This design was run with modified .lib files in place of the original ASAP7 PDK's. Gate delays, capacitances and power were changed (see the excerpt below), so these are not the results of the original ASAP7. The PDK's .lef, .gds and wire RC files are unchanged.

`src/rtl/seq_divider_pkg.sv`:
```
// Shared definitions for the sequential restoring divider: operand widths, step count,
// FSM state encoding and the dividend bit-order helper.
package seq_divider_pkg;

    localparam int unsigned DIVIDEND_W = 8;
    localparam int unsigned DIVISOR_W  = 4;
    localparam int unsigned REM_W      = DIVISOR_W + 1;
    localparam int unsigned STEPS      = 8;
    localparam int unsigned STEP_CNT_W = $clog2(STEPS);

    typedef enum logic [1:0] {
        IDLE = 2'd0,
        RUN  = 2'd1,
        DONE = 2'd2
    } state_e;

    // The x register delivers the dividend LSB-first on the bus; restore natural order.
    function automatic logic [DIVIDEND_W-1:0] bit_reverse(input logic [DIVIDEND_W-1:0] x);
        logic [DIVIDEND_W-1:0] r;
        for (int i = 0; i < DIVIDEND_W; i++) begin
            r[i] = x[DIVIDEND_W-1-i];
        end
        return r;
    endfunction

endpackage

```
`src/rtl/seq_divider_div_step.sv`:
```
// One combinational restoring-division step: trial-subtract the divisor from the
// already-shifted partial remainder and emit the resulting quotient bit.
module div_step
    import seq_divider_pkg::*;
(
    input  logic [REM_W-1:0]     partial_rem,
    input  logic [DIVISOR_W-1:0] divisor,
    output logic [REM_W-1:0]     rem_next,
    output logic                 q_bit
);

    logic [REM_W-1:0] divisor_ext;

    always_comb begin
        divisor_ext = REM_W'(divisor);
        q_bit       = (partial_rem >= divisor_ext);
        rem_next    = q_bit ? (partial_rem - divisor_ext) : partial_rem;
    end

endmodule

```
`src/rtl/seq_divider.sv`:
```
// Sequential 8-bit / 4-bit unsigned restoring divider, one quotient bit per cycle,
// with an immediate divide-by-zero path.
module seq_divider
    import seq_divider_pkg::*;
(
    input  logic                  clk,
    input  logic                  rst,
    input  logic                  start,
    input  logic [DIVIDEND_W-1:0] dividend_in,
    input  logic [DIVISOR_W-1:0]  divisor_in,
    output logic [DIVIDEND_W-1:0] quotient,
    output logic [DIVISOR_W-1:0]  remainder,
    output logic                  busy,
    output logic                  done,
    output logic                  dz_err
);

    state_e                  state;
    logic [DIVIDEND_W-1:0]   dvd_q;
    logic [DIVISOR_W-1:0]    dsr_q;
    logic [REM_W-1:0]        rem_q;
    logic [STEP_CNT_W-1:0]   step_q;
    logic [REM_W-1:0]        partial_rem;
    logic [REM_W-1:0]        rem_next;
    logic                    q_bit;

    // Shift the partial remainder left, bringing in the next dividend bit (MSB first).
    assign partial_rem = REM_W'({rem_q, dvd_q[DIVIDEND_W-1]});

    div_step u_div_step (
        .partial_rem (partial_rem),
        .divisor     (dsr_q),
        .rem_next    (rem_next),
        .q_bit       (q_bit)
    );

    always_ff @(posedge clk) begin
        if (!rst) begin
            state     <= IDLE;
            dvd_q     <= '0;
            dsr_q     <= '0;
            rem_q     <= '0;
            step_q    <= '0;
            quotient  <= '0;
            remainder <= '0;
            busy      <= 1'b0;
            done      <= 1'b0;
            dz_err    <= 1'b0;
        end else begin
            case (state)
                IDLE: begin
                    if (start) begin
                        if (divisor_in != '0) begin
                            dvd_q     <= bit_reverse(dividend_in);
                            dsr_q     <= divisor_in;
                            rem_q     <= '0;
                            step_q    <= '0;
                            quotient  <= '0;
                            remainder <= '0;
                            dz_err    <= 1'b0;
                            busy      <= 1'b1;
                            state     <= RUN;
                        end else begin
                            quotient  <= '1;
                            remainder <= '0;
                            dz_err    <= 1'b1;
                            done      <= 1'b1;
                            state     <= DONE;
                        end
                    end
                end
                RUN: begin
                    dvd_q    <= dvd_q << 1;
                    rem_q    <= rem_next;
                    quotient <= {quotient[DIVIDEND_W-2:0], q_bit};
                    step_q   <= step_q + 1'b1;
                    if (step_q == STEP_CNT_W'(STEPS - 1)) begin
                        remainder <= rem_next[DIVISOR_W-1:0];
                        busy      <= 1'b0;
                        done      <= 1'b1;
                        state     <= DONE;
                    end
                end
                DONE: begin
                    done  <= 1'b0;
                    state <= IDLE;
                end
                default: begin
                    busy  <= 1'b0;
                    done  <= 1'b0;
                    state <= IDLE;
                end
            endcase
        end
    end

endmodule

```
`config.mk`:
```
export PLATFORM = asap7
export DESIGN_NAME = seq_divider
export DESIGN_NICKNAME = d
export VERILOG_FILES = /design/src/rtl/seq_divider_pkg.sv /design/src/rtl/seq_divider_div_step.sv /design/src/rtl/seq_divider.sv
export SDC_FILE = /design/constraint.sdc
export NUM_CORES = 1
export LEC_CHECK = 0
export ABC_AREA = 1
export BUFFER_PORTS_ARGS = -buffer_cell BUFx2_ASAP7_75t_R
export CAP_MARGIN = 20
export CELL_PAD_IN_SITES_DETAIL_PLACEMENT = 0
export CELL_PAD_IN_SITES_GLOBAL_PLACEMENT = 1
export CORE_ASPECT_RATIO = 1.75
export CORE_MARGIN = 3
export CORE_UTILIZATION = 40
export CORNER = WC
export CTS_CLUSTER_SIZE = 40
export DETAILED_ROUTE_END_ITERATION = 6
export PLACE_DENSITY_LB_ADDON = 0.1
export SKIP_LAST_GASP = 1
export SLEW_MARGIN = 25
export SYNTH_ARGS = -nofsm -noshare
export SYNTH_HDL_FRONTEND = slang
export SYNTH_SLANG_ARGS = --single-unit
export WC_NLDM_LIB_FILES = /design/modified/asap7sc7p5t_AO_RVT_SS_nldm_211120.lib /design/modified/asap7sc7p5t_INVBUF_RVT_SS_nldm_220122.lib /design/modified/asap7sc7p5t_OA_RVT_SS_nldm_211120.lib /design/modified/asap7sc7p5t_SIMPLE_RVT_SS_nldm_211120.lib /design/modified/asap7sc7p5t_SEQ_RVT_SS_nldm_220123.lib
```
`constraint.sdc`:
```
# times in ps, capacitances in fF
create_clock -name clk -period 1025 [get_ports clk]
set_input_delay 307.5 -clock clk [delete_from_list [all_inputs] [get_ports clk]]
set_output_delay 307.5 -clock clk [all_outputs]
set_load 2 [all_outputs]
```
`asap7_excerpts/config.mk`:
```
# Some lines of asap7/config.mk
# The design's config.mk overrides what is set with ?=.
export DONT_USE_CELLS          = *x1p*_ASAP7* *xp*_ASAP7*
export DONT_USE_CELLS          += SDF* ICG*
export IO_PLACER_H             ?= M4
export IO_PLACER_V             ?= M5
export MIN_ROUTING_LAYER       ?= M2
export MIN_CLK_ROUTING_LAYER   ?= M4
export MAX_ROUTING_LAYER       ?= M7
```
`asap7_excerpts/tech.lef`:
```
# Some lines of asap7/lef/asap7_tech_1x_201209.lef
LAYER M2
  TYPE ROUTING ;
  DIRECTION HORIZONTAL ;
  WIDTH 0.018 ;
  PITCH 0.045 0.036 ;
END M2
LAYER M3
  TYPE ROUTING ;
  DIRECTION VERTICAL ;
  PITCH 0.036 ;
  WIDTH 0.018 ;
END M3
LAYER M4
  TYPE ROUTING ;
  DIRECTION HORIZONTAL ;
  PITCH 0.048 ;
  WIDTH 0.024 ;
END M4
LAYER M5
  TYPE ROUTING ;
  DIRECTION VERTICAL ;
  PITCH 0.048 ;
  WIDTH 0.024 ;
END M5
LAYER M6
  TYPE ROUTING ;
  DIRECTION HORIZONTAL ;
  PITCH 0.064 ;
  WIDTH 0.032 ;
END M6
LAYER M7
  TYPE ROUTING ;
  DIRECTION VERTICAL ;
  PITCH 0.064 ;
  WIDTH 0.032 ;
  TYPE ROUTING ;
  DIRECTION VERTICAL ;
END M7
# Some lines of asap7/lef/asap7sc7p5t_28_R_1x_220121a.lef
SITE asap7sc7p5t
  CLASS CORE ;
  SIZE 0.054 BY 0.270 ;
END asap7sc7p5t
```
`asap7_excerpts/setRC.tcl`:
```
# Some lines of asap7/setRC.tcl
# kohm/um and fF/um, for estimates until the routed wires are extracted.
set_layer_rc -layer M2 -resistance 4.62311E-02 -capacitance 1.84542E-01
set_layer_rc -layer M3 -resistance 3.63251E-02 -capacitance 1.53955E-01
set_layer_rc -layer M4 -resistance 2.03083E-02 -capacitance 1.89434E-01
set_layer_rc -layer M5 -resistance 1.93005E-02 -capacitance 1.71593E-01
set_layer_rc -layer M6 -resistance 1.18619E-02 -capacitance 1.76146E-01
set_layer_rc -layer M7 -resistance 1.25311E-02 -capacitance 1.47030E-01
set_wire_rc -signal -resistance 3.23151E-02 -capacitance 1.73323E-01
set_wire_rc -clock -resistance 5.13971E-02 -capacitance 1.44549E-01
```
`asap7_excerpts/modified/cells.lib`:
```
/* modified .lib: these are not the original PDK's values */
/* An excerpt, not the whole library; the values are the modified ones that the flow read. Cells:
   for some kinds of gate, the type with the most total area after synthesis. It also covers part of
   the worst setup path after synthesis. Delay tables are given for some arcs of that path, cut to
   the rows and columns near its slews and loads. Further tables are examples, with their first few
   index points only. All files have the units and conditions of the first. Other cells, attributes
   and tables are omitted. */
/* /design/modified/asap7sc7p5t_AO_RVT_SS_nldm_211120.lib (modified) */
library (asap7sc7p5t_AO_RVT_SS_nldm_211120) {
  delay_model : table_lookup;
  capacitive_load_unit (1,ff);
  leakage_power_unit : "1pW";
  time_unit : "1ps";
  voltage_unit : "1V";
  nom_voltage : 0.63;
  lu_table_template (delay_template_7x7_x1) {
    variable_1 : input_net_transition;
    variable_2 : total_output_net_capacitance;
  }
  power_lut_template (power_template_7x7_x1) {
    variable_1 : input_transition_time;
    variable_2 : total_output_net_capacitance;
  }
  cell (AO21x2_ASAP7_75t_R) {
    area : 0.10206;
    pin (Y) {
      direction : output;
      function : "(A1 * A2) + (B)";
      timing () {
        related_pin : "A1";
        timing_sense : positive_unate;
        timing_type : combinational;
        cell_fall (delay_template_7x7_x1) {
          index_1 ("10, 20, 40, 80");
          index_2 ("1.44, 2.88");
          values ( \
            "33.3512, 37.8872", \
            "35.6656, 40.3068", \
            "41.2051, 45.9773", \
            "50.5864, 55.35" \
          );
        }
      }
    }
    pin (A1) {
      direction : input;
      capacitance : 0.427411;
    }
    pin (A2) {
      direction : input;
      capacitance : 0.439639;
    }
    pin (B) {
      direction : input;
      capacitance : 0.440139;
    }
  }
  cell (AOI21x1_ASAP7_75t_R) {
    area : 0.11664;
    leakage_power () {
      value : 2478.01;
    }
    pin (Y) {
      direction : output;
      function : "(!A1 * !B) + (!A2 * !B)";
      internal_power () {
        related_pin : "B";
        when : "(!A1 * !A2)";
        rise_power (power_template_7x7_x1) {
          index_1 ("5, 10, 20");
          index_2 ("0.36, 0.72, 1.44");
          values ( \
            "0.206672, 0.209202, 0.211664", \
            "0.20311, 0.204452, 0.207935", \
            "0.198999, 0.200321, 0.201859" \
          );
        }
      }
    }
    pin (A1) {
      direction : input;
      capacitance : 0.854443;
    }
    pin (A2) {
      direction : input;
      capacitance : 0.734842;
    }
    pin (B) {
      direction : input;
      capacitance : 0.88507;
    }
  }
}
/* /design/modified/asap7sc7p5t_INVBUF_RVT_SS_nldm_220122.lib (modified) */
library (asap7sc7p5t_INVBUF_RVT_SS_nldm_211120) {
  lu_table_template (delay_template_7x7_x1) {
    variable_1 : input_net_transition;
    variable_2 : total_output_net_capacitance;
  }
  cell (BUFx6f_ASAP7_75t_R) {
    area : 0.1458;
    leakage_power () {
      value : 5997.17;
    }
    pin (Y) {
      direction : output;
      function : "A";
      timing () {
        related_pin : "A";
        timing_sense : positive_unate;
        timing_type : combinational;
        cell_rise (delay_template_7x7_x1) {
          index_1 ("80, 160, 320");
          index_2 ("5.76, 11.52, 23.04");
          values ( \
            "68.3761, 78.5909, 97.5792", \
            "88.3546, 98.8791, 117.928", \
            "115.27, 126.594, 145.875" \
          );
        }
      }
    }
    pin (A) {
      direction : input;
      capacitance : 1.16401;
    }
  }
  cell (INVx1_ASAP7_75t_R) {
    area : 0.04374;
    leakage_power () {
      value : 714.23;
    }
    pin (Y) {
      direction : output;
      function : "!A";
      timing () {
        related_pin : "A";
        timing_sense : negative_unate;
        timing_type : combinational;
        cell_fall (delay_template_7x7_x1) {
          index_1 ("5, 10, 20");
          index_2 ("1.44, 2.88");
          values ( \
            "15.7136, 25.1235", \
            "18.1913, 27.6904", \
            "23.3053, 32.7492" \
          );
        }
      }
    }
    pin (A) {
      direction : input;
      capacitance : 0.654006;
    }
  }
}
/* /design/modified/asap7sc7p5t_OA_RVT_SS_nldm_211120.lib (modified) */
library (asap7sc7p5t_OA_RVT_SS_nldm_211120) {
  lu_table_template (delay_template_7x7_x1) {
    variable_1 : input_net_transition;
    variable_2 : total_output_net_capacitance;
  }
  cell (OA21x2_ASAP7_75t_R) {
    area : 0.10206;
    leakage_power () {
      value : 3743.52;
    }
    pin (Y) {
      direction : output;
      function : "(A1 * B) + (A2 * B)";
      timing () {
        related_pin : "A1";
        timing_sense : positive_unate;
        timing_type : combinational;
        cell_rise (delay_template_7x7_x1) {
          index_1 ("5, 10, 20");
          index_2 ("1.44, 2.88, 5.76");
          values ( \
            "44.0881, 52.5593, 67.3448", \
            "46.3235, 54.8064, 69.5967", \
            "51.3638, 59.8063, 74.6079" \
          );
        }
      }
    }
    pin (A1) {
      direction : input;
      capacitance : 0.492485;
    }
    pin (A2) {
      direction : input;
      capacitance : 0.521207;
    }
    pin (B) {
      direction : input;
      capacitance : 0.510344;
    }
  }
}
/* /design/modified/asap7sc7p5t_SIMPLE_RVT_SS_nldm_211120.lib (modified) */
library (asap7sc7p5t_SIMPLE_RVT_SS_nldm_211120) {
  lu_table_template (delay_template_7x7_x1) {
    variable_1 : input_net_transition;
    variable_2 : total_output_net_capacitance;
  }
  power_lut_template (power_template_7x7_x1) {
    variable_1 : input_transition_time;
    variable_2 : total_output_net_capacitance;
  }
  cell (AND3x1_ASAP7_75t_R) {
    area : 0.08748;
    leakage_power () {
      value : 2472.79;
    }
    pin (Y) {
      direction : output;
      function : "(A * B * C)";
    }
    pin (A) {
      direction : input;
      capacitance : 0.449908;
    }
    pin (B) {
      direction : input;
      capacitance : 0.419129;
    }
    pin (C) {
      direction : input;
      capacitance : 0.418481;
    }
  }
  cell (AND3x2_ASAP7_75t_R) {
    area : 0.10206;
    pin (Y) {
      direction : output;
      function : "(A * B * C)";
      timing () {
        related_pin : "A";
        timing_sense : positive_unate;
        timing_type : combinational;
        cell_rise (delay_template_7x7_x1) {
          index_1 ("10, 20");
          index_2 ("1.44, 2.88");
          values ( \
            "39.8472, 46.3389", \
            "42.4761, 48.9646" \
          );
        }
      }
    }
    pin (A) {
      direction : input;
      capacitance : 0.449416;
    }
    pin (B) {
      direction : input;
      capacitance : 0.417775;
    }
    pin (C) {
      direction : input;
      capacitance : 0.444622;
    }
  }
  cell (FAx1_ASAP7_75t_R) {
    area : 0.20412;
    leakage_power () {
      value : 4167.4;
    }
    pin (CON) {
      direction : output;
      function : "(!A * !B) + (!A * !CI) + (!B * !CI)";
      timing () {
        related_pin : "A";
        timing_sense : negative_unate;
        timing_type : combinational;
        cell_rise (delay_template_7x7_x1) {
          index_1 ("5, 10");
          index_2 ("0.72, 1.44");
          values ( \
            "22.6388, 29.8812", \
            "23.9612, 31.2257" \
          );
        }
      }
    }
    pin (SN) {
      direction : output;
      function : "(A * B * !CI) + (A * !B * CI) + (!A * B * CI) + (!A * !B * !CI)";
    }
    pin (A) {
      direction : input;
      capacitance : 1.24425;
    }
    pin (B) {
      direction : input;
      capacitance : 1.36143;
    }
    pin (CI) {
      direction : input;
      capacitance : 1.03311;
    }
  }
  cell (NAND2x1_ASAP7_75t_R) {
    area : 0.08748;
    leakage_power () {
      value : 2060.2;
    }
    pin (Y) {
      direction : output;
      function : "(!A) + (!B)";
      timing () {
        related_pin : "A";
        timing_sense : negative_unate;
        timing_type : combinational;
        cell_rise (delay_template_7x7_x1) {
          index_1 ("5, 10, 20");
          index_2 ("0.72, 1.44, 2.88");
          values ( \
            "12.6808, 16.7017, 24.5741", \
            "14.0737, 18.1291, 26.0342", \
            "17.0706, 21.1015, 29.0068" \
          );
        }
      }
      internal_power () {
        related_pin : "B";
        rise_power (power_template_7x7_x1) {
          index_1 ("5, 10, 20");
          index_2 ("0.72, 1.44");
          values ( \
            "0.122319, 0.126145", \
            "0.117295, 0.122086", \
            "0.113394, 0.115978" \
          );
        }
      }
    }
    pin (A) {
      direction : input;
      capacitance : 0.989642;
    }
    pin (B) {
      direction : input;
      capacitance : 0.989155;
    }
  }
  cell (NOR2x1_ASAP7_75t_R) {
    area : 0.08748;
    leakage_power () {
      value : 1379.58;
    }
    pin (Y) {
      direction : output;
      function : "(!A * !B)";
      timing () {
        related_pin : "A";
        timing_sense : negative_unate;
        timing_type : combinational;
        cell_rise (delay_template_7x7_x1) {
          index_1 ("5, 10, 20");
          index_2 ("0.72, 1.44");
          values ( \
            "18.5465, 24.7311", \
            "20.7171, 26.9477", \
            "24.4749, 30.752" \
          );
        }
      }
    }
    pin (A) {
      direction : input;
      capacitance : 0.761566;
    }
    pin (B) {
      direction : input;
      capacitance : 0.77408;
    }
  }
  cell (OR2x2_ASAP7_75t_R) {
    area : 0.08748;
    leakage_power () {
      value : 2549.81;
    }
    pin (Y) {
      direction : output;
      function : "(A) + (B)";
      timing () {
        related_pin : "A";
        timing_sense : positive_unate;
        timing_type : combinational;
        cell_rise (delay_template_7x7_x1) {
          index_1 ("5, 10");
          index_2 ("1.44, 2.88");
          values ( \
            "36.3114, 43.6975", \
            "38.9327, 46.3118" \
          );
        }
      }
    }
    pin (A) {
      direction : input;
      capacitance : 0.520337;
    }
    pin (B) {
      direction : input;
      capacitance : 0.535503;
    }
  }
  cell (XOR2x2_ASAP7_75t_R) {
    area : 0.16038;
    leakage_power () {
      value : 6879.3;
    }
    pin (Y) {
      direction : output;
      function : "(A * !B) + (!A * B)";
      timing () {
        related_pin : "A";
        timing_sense : positive_unate;
        timing_type : combinational;
        when : "!B";
        cell_rise (delay_template_7x7_x1) {
          index_1 ("5, 10");
          index_2 ("1.44, 2.88, 5.76");
          values ( \
            "33.6925, 39.92, 50.65", \
            "35.1781, 41.3923, 52.1147" \
          );
        }
      }
    }
    pin (A) {
      direction : input;
      capacitance : 0.948926;
    }
    pin (B) {
      direction : input;
      capacitance : 1.00929;
    }
  }
}
/* /design/modified/asap7sc7p5t_SEQ_RVT_SS_nldm_220123.lib (modified) */
library (asap7sc7p5t_SEQ_RVT_SS_nldm_220123) {
  lu_table_template (delay_template_7x7) {
    variable_1 : input_net_transition;
    variable_2 : total_output_net_capacitance;
  }
  power_lut_template (passive_power_template_7x1) {
    variable_1 : input_transition_time;
  }
  cell (DFFHQNx1_ASAP7_75t_R) {
    area : 0.2916;
    leakage_power () {
      value : 5257.56;
    }
    pin (QN) {
      direction : output;
      function : "IQN";
      timing () {
        related_pin : "CLK";
        timing_sense : non_unate;
        timing_type : rising_edge;
        cell_rise (delay_template_7x7) {
          index_1 ("5, 10");
          index_2 ("0.72, 1.44");
          values ( \
            "78.5386, 87.2496", \
            "80.5986, 89.3036" \
          );
        }
      }
    }
    pin (CLK) {
      direction : input;
      capacitance : 0.406441;
      internal_power () {
        when : "(!D * !QN)";
        fall_power (passive_power_template_7x1) {
          index_1 ("5, 10, 20");
          values ( \
            "0.442276, 0.440215, 0.4362" \
          );
        }
      }
    }
    pin (D) {
      direction : input;
      capacitance : 0.477501;
    }
    ff (IQN,IQNN) {
      clocked_on : "CLK";
      next_state : "!D";
    }
  }
}
```
Results with the modified .lib:
== Word level (Yosys, flattened, before mapping) ==
Cells that the tools add are included.
Storage, ports and cells
  flip-flop bits (word level): 36
  bits of input ports: 15
  output and inout port bits: 15
  word-level logic and storage cells: 61
Cells by class
  add/subtract/negate cells: 2
  $lt $le $gt $ge: 1
  eq/ne operators: 7
  mux-type cells: 29
  bitwise gates (word level): 1
  reductions and logical operators: 11
Operators with widths (count)
  $mux 8: 4
  $pmux 8 s2: 2
  $mux 4: 5
  $pmux 4 s2: 2
  $reduce_and 3->1: 4
  $ne 2x2->1 const B: 4
  $mux 1: 7
  $mux 2: 3
  $mux 3: 2
  $pmux 3 s2: 1
  $reduce_and 2->1: 3
  $ge 5x4->1: 1
  $pmux 2 s2: 1
  $reduce_and 4->1: 1
  $reduce_bool 4->1: 1
  $sub 4x4->4: 1
  $add 3x1->3 const B: 1
  $eq 3x3->1 const B: 1
  $pmux 1 s3: 1
  $eq 2x1->1 const B: 1
  $eq 2x2->1 const B: 1
  $logic_not 2->1: 1
  $pmux 1 s2: 1
  $reduce_bool 2->1: 1
  $not 1->1: 1

== Longest topological paths before layout ==
  depth in word-level cells: 4
  gate-level depth with buffers: 9
  gate-level depth less buffers: 9

== Hierarchy ==
A second synthesis with hierarchy kept.
Second synthesis, totals
  cell total of the unflattened synthesis: 277
  area, all modules: 33.986 µm²
By module, submodules not included
  seq_divider: times used 1, cells each 227, area an instance 28.577 µm², sequential area each 10.498 µm²
  div_step: times used 1, cells each 50, area an instance 5.409 µm², sequential area each 0.000 µm²

== Worst setup path before layout ==
OpenSTA, ideal clock, no wires.
  path kind: input -> register
  start point: in start
  end point: reg step_q[2]
  library setup time: 33.6 ps
  arrival: 600.2 ps
  data required time: 991.4 ps
  slack: 391.2 ps
  cell stages on the path: 7
  buffers on the path: 2
  cells stage by stage: INVx1 -> AO21x2 -> BUFx12f -> AOI21x1 -> BUFx6f -> AO21x1 -> AND3x2
Between the ends
  word-level cells in the longest chain between the ends: 2
Ends and longest elaborated chain
  from (decl): line seq_divider.sv:8  | input logic start,
  $ne 2x2->1 (no line)
  $reduce_and 3->1 (no line)
  to (signal assigned): line seq_divider.sv:76  | step_q <= step_q + 1'b1;
  to (decl): line seq_divider.sv:22  | logic [STEP_CNT_W-1:0] step_q;
No other way between the ends.
A chain may end at the register's enable or synchronous reset.

== Worst setup path after layout ==
  start point: reg quotient[6]
  end point: out quotient[6]
RTL lines
  from (decl): line seq_divider.sv:11  | output logic [DIVIDEND_W-1:0] quotient,
  from (signal assigned): line seq_divider.sv:75  | quotient <= {quotient[DIVIDEND_W-2:0], q_bit};
No word-level cell between the ends.

== Use of the excerpt's cells after synthesis ==
Instances and area
  DFFHQNx1: count 36, total area 10.498 µm²
  AOI21x1: count 27, total area 3.149 µm²
  NAND2x1: count 29, total area 2.537 µm²
  INVx1: count 39, total area 1.706 µm²
  OA21x2: count 15, total area 1.531 µm²
  BUFx6f: count 5, total area 0.729 µm²
  XOR2x2: count 4, total area 0.642 µm²
  NOR2x1: count 7, total area 0.612 µm²
  AND3x1: count 4, total area 0.350 µm²
  AO21x2: count 2, total area 0.204 µm²
  FAx1: count 1, total area 0.204 µm²
  AND3x2: count 1, total area 0.102 µm²
  OR2x2: count 1, total area 0.087 µm²
  other types (15): count 48, total area 6.196 µm²
  all cells: count 219, total area 28.548 µm²

== Slew, load and delay along the worst setup path after synthesis ==
OpenSTA, ideal clock, no wires.
Start of the path
  path kind: input -> register
  input arrival: 307.5 ps
Arcs
  INVx1: arc A -> Y, edge in and out rise -> fall, input slew 0.0 ps, fanout 3, load 2.14 fF, cell delay 17.8 ps, arrival at the output 325.3 ps
  AO21x2: arc A1 -> Y, edge in and out fall -> fall, input slew 31.7 ps, fanout 1, load 2.26 fF, cell delay 41.6 ps, arrival at the output 366.9 ps
  BUFx12f: arc A -> Y, edge in and out fall -> fall, input slew 20.5 ps, fanout 10, load 7.29 fF, cell delay 44.9 ps, arrival at the output 411.8 ps
  AOI21x1: arc B -> Y, edge in and out fall -> rise, input slew 21.1 ps, fanout 8, load 7.10 fF, cell delay 52.8 ps, arrival at the output 464.6 ps
  BUFx6f: arc A -> Y, edge in and out rise -> rise, input slew 98.3 ps, fanout 10, load 6.10 fF, cell delay 73.6 ps, arrival at the output 538.2 ps
  AO21x1: arc A1 -> Y, edge in and out rise -> rise, input slew 35.3 ps, fanout 1, load 0.45 fF, cell delay 25.7 ps, arrival at the output 563.9 ps
  AND3x2: arc A -> Y, edge in and out rise -> rise, input slew 12.9 ps, fanout 1, load 0.48 fF, cell delay 36.3 ps, arrival at the output 600.2 ps
End of the path
  arrival: 600.2 ps
  data required time: 991.4 ps
  slack: 391.2 ps

Results with the modified .lib:
==> impl_metrics.env <==
export IMPL_status="complete, no violations"
export IMPL_hold_ws_ps=92.5
export IMPL_cts_made_buffers=5
export IMPL_period_share_pct=62.6
export IMPL_fill_cells=379
export IMPL_ys_types=28
export IMPL_hold_buffers=0
export IMPL_area_growth_pct=13.5
export IMPL_multi_input_area_um2=14.5
export IMPL_grt_pass1_wl_um=870
export IMPL_power_density_mw_per_mm2=2560
export IMPL_clock_sinks=36
export IMPL_cp_arrival_ps=334
export IMPL_die_area_um2=213
export IMPL_fp_dieH_um=17.2
export IMPL_syn_instance_count=219
export IMPL_seq_area_um2=10.5
export IMPL_io_pins=30
export IMPL_coreArea_um2=68.2
export IMPL_min_path_cells=1
export IMPL_drv_slew=0
export IMPL_max_freq_ghz=1.56
export IMPL_synth_nets=235
export IMPL_hp_start="dz_err"
export IMPL_period_needed_ps=641
export IMPL_nets=264
export IMPL_grt_setup_unrepaired="false"
export IMPL_maxSlewHeadroom_pct=34.5
export IMPL_yosysTopAreaCell="DFFHQNx1"
export IMPL_timing_hold_violations_final=0
export IMPL_r2r_start="state[1]"
export IMPL_crit_fanout=2
export IMPL_first_pass_iters=2
export IMPL_ys_warnings_count=1
export IMPL_h_tree_depth=2
export IMPL_setup_tns_ps=0
export IMPL_drc=0
export IMPL_dpl_cell_area_um2=31.9
export IMPL_tightest_slew_ps=210
export IMPL_portBuffers=29
export IMPL_drt_initial_drc_count=9
export IMPL_clk_pin_slew_ps=45
export IMPL_grt_usage_pct=3.26
export IMPL_crit_path_end_kind="primary output"
export IMPL_die_x_um=12.4
export IMPL_drive_above_1_share_pct=29.3
export IMPL_synth_top_area_share_pct=36.8
export IMPL_place_gp_congestion=0.488
export IMPL_grt_pass1_vias=1797
export IMPL_maxCapViolations=0
export IMPL_ant_nets=0
export IMPL_irDropWorstVdd_mv=0.501
export IMPL_hold_end="dz_err"
export IMPL_r2r_cells=5
export IMPL_row_count=40
export IMPL_fin_worst_skew_ps=6.92
export IMPL_postSynthAreaPerCell_um2=0.130
export IMPL_synth_seq_cells=36
export IMPL_grt_max_degree=23
export IMPL_layout_commonest_cell="INVx1"
export IMPL_cts_tree="built"
export IMPL_start_util_pct=41.8
export IMPL_wl_um=543
export IMPL_rr_endpoint="dvd_q[5]"
export IMPL_grt_overflow=0
export IMPL_cellLeakagePower_nw=475
export IMPL_clk_path_buf_depth=2
export IMPL_final_area_um2=32.4
export IMPL_timing_reg2reg_setup_slack_ps=474
export IMPL_worst_setup_path_type="register to primary output"
export IMPL_critPathRequiredTime_ps=718
export IMPL_setup_viol=0
export IMPL_cp_start_kind="register"
export IMPL_cts_setup_buffers=0
export IMPL_clk_latency_ps=124
export IMPL_antenna_cells=0
export IMPL_clock_root_buffer="BUFx4"
export IMPL_syn_area_um2=28.5
export IMPL_final_cell_mix="38 x INVx1, 36 x DFFHQNx1, 30 x BUFx2, 29 x NAND2x1, 27 x AOI21x1"
export IMPL_hold_class="register to register"
export IMPL_num_vias=1769
export IMPL_cts_resized=0
export IMPL_wl_per_cell_um=1.67
export IMPL_ys_seq_area_share_pct=36.8
export IMPL_synth_area_leaders="DFFHQNx1 37%, AOI21x1 11%, NAND2x1 8.9%"
export IMPL_dpl_hpwl_um=437
export IMPL_via_per_inst=5.43
area by class of cell:
| cell class | instances | area share, % |
|---|---|---|
| multi-input combinational | 128 | 44.7 |
| sequential | 36 | 32.4 |
| clock buffer | 5 | 1.57 |
| timing repair buffer | 33 | 7.92 |
| tap | 80 | 7.20 |
| inverter | 44 | 6.21 |
cells by family (layout without fill, tap and decap cells):
kind of cell | Yosys count | after routing | share of synthesized area (%)
AND/OR/NAND/NOR | 47 | 47 | 14.9
AO/OA/AOI/OAI | 75 | 75 | 32.3
flip-flops | 36 | 36 | 36.8
buffers and inverters | 55 | 82 | 12.5
adder cells (fa/ha/maj) | 1 | 1 | 0.715
XOR/XNOR | 5 | 5 | 2.81
registers in the layout, indices dropped and copies added (netlist names):
name and flops:
remainder 4, done 1, dvd_q 8, dz_err 1, quotient 8, dsr_q 4
state 2, busy 1, rem_q 4, step_q 3
layer usage:
metal / wire (um) / vias to the layer above / track usage [%] / part of all wire (%)
M1: - / 757 / - / -
M2: 186 / 940 / 5.43 / 34
M3: 275 / 48 / 6.77 / 51
M4: 46 / 24 / 2.07 / 8.5
M5: 34 / 0 / 1.68 / 6.3
M6: 0 / 0 / 0 / 0
M7: 0 / - / 0 / 0
power by group:
part | leakage, nW | internal, mW | switching (mW)
Combinational | 301 | 0.0114 | 0.0156
Clock | 8.75 | 0.00577 | 0.00954
Sequential | 166 | 0.0373 | 0.00282
cell usage after synthesis:
| master | instances |
|---|---|
| AND2x2 | 2 |
| AND2x4 | 1 |
| AND3x1 | 4 |
| AND3x2 | 1 |
| AO21x1 | 9 |
| AO21x2 | 2 |
| AO31x2 | 1 |
| AOI211x1 | 1 |
| AOI21x1 | 27 |
| AOI221x1 | 9 |
| AOI22x1 | 1 |
| BUFx12f | 2 |
| BUFx2 | 3 |
| BUFx3 | 1 |
| BUFx6f | 5 |
| DFFHQNx1 | 36 |
| FAx1 | 1 |
| INVx1 | 39 |
| INVx2 | 5 |
| NAND2x1 | 29 |
| NOR2x1 | 7 |
| NOR3x1 | 1 |
| OA21x2 | 15 |
| OAI21x1 | 10 |
| OR2x2 | 1 |
| OR3x1 | 1 |
| XNOR2x2 | 1 |
| XOR2x2 | 4 |
how the worst max path moves through the flow:
stage,depth (start not counted),from,to
after floorplan,7,start,step_q[2]
after detailed placement,6,start,dvd_q[7]
after global routing,2,quotient[6],quotient[6]
after CTS,2,quotient[6],quotient[6]
final,2,quotient[6],quotient[6]
after global placement,6,start,dvd_q[7]
through the flow:
stage | cells | power [mW] | utilization [%] | setup WS (ps)
after floorplan | 219 | 0.0662 | - | 391
after detailed placement | 321 | 0.0696 | 46.8 | 247
after global routing | 326 | 0.0869 | 47.5 | 363
after CTS | 326 | 0.0841 | 47.5 | 377
final | 326 | 0.0830 | 47.5 | 384
after global placement | 319 | 0.0692 | 46.3 | 252
critical path: stages (launching register included):
cell and delay [ps]:
DFFHQNx1 105, INVx1 42, BUFx2 63
No activity file was read; power rests on OpenSTA's default activity.
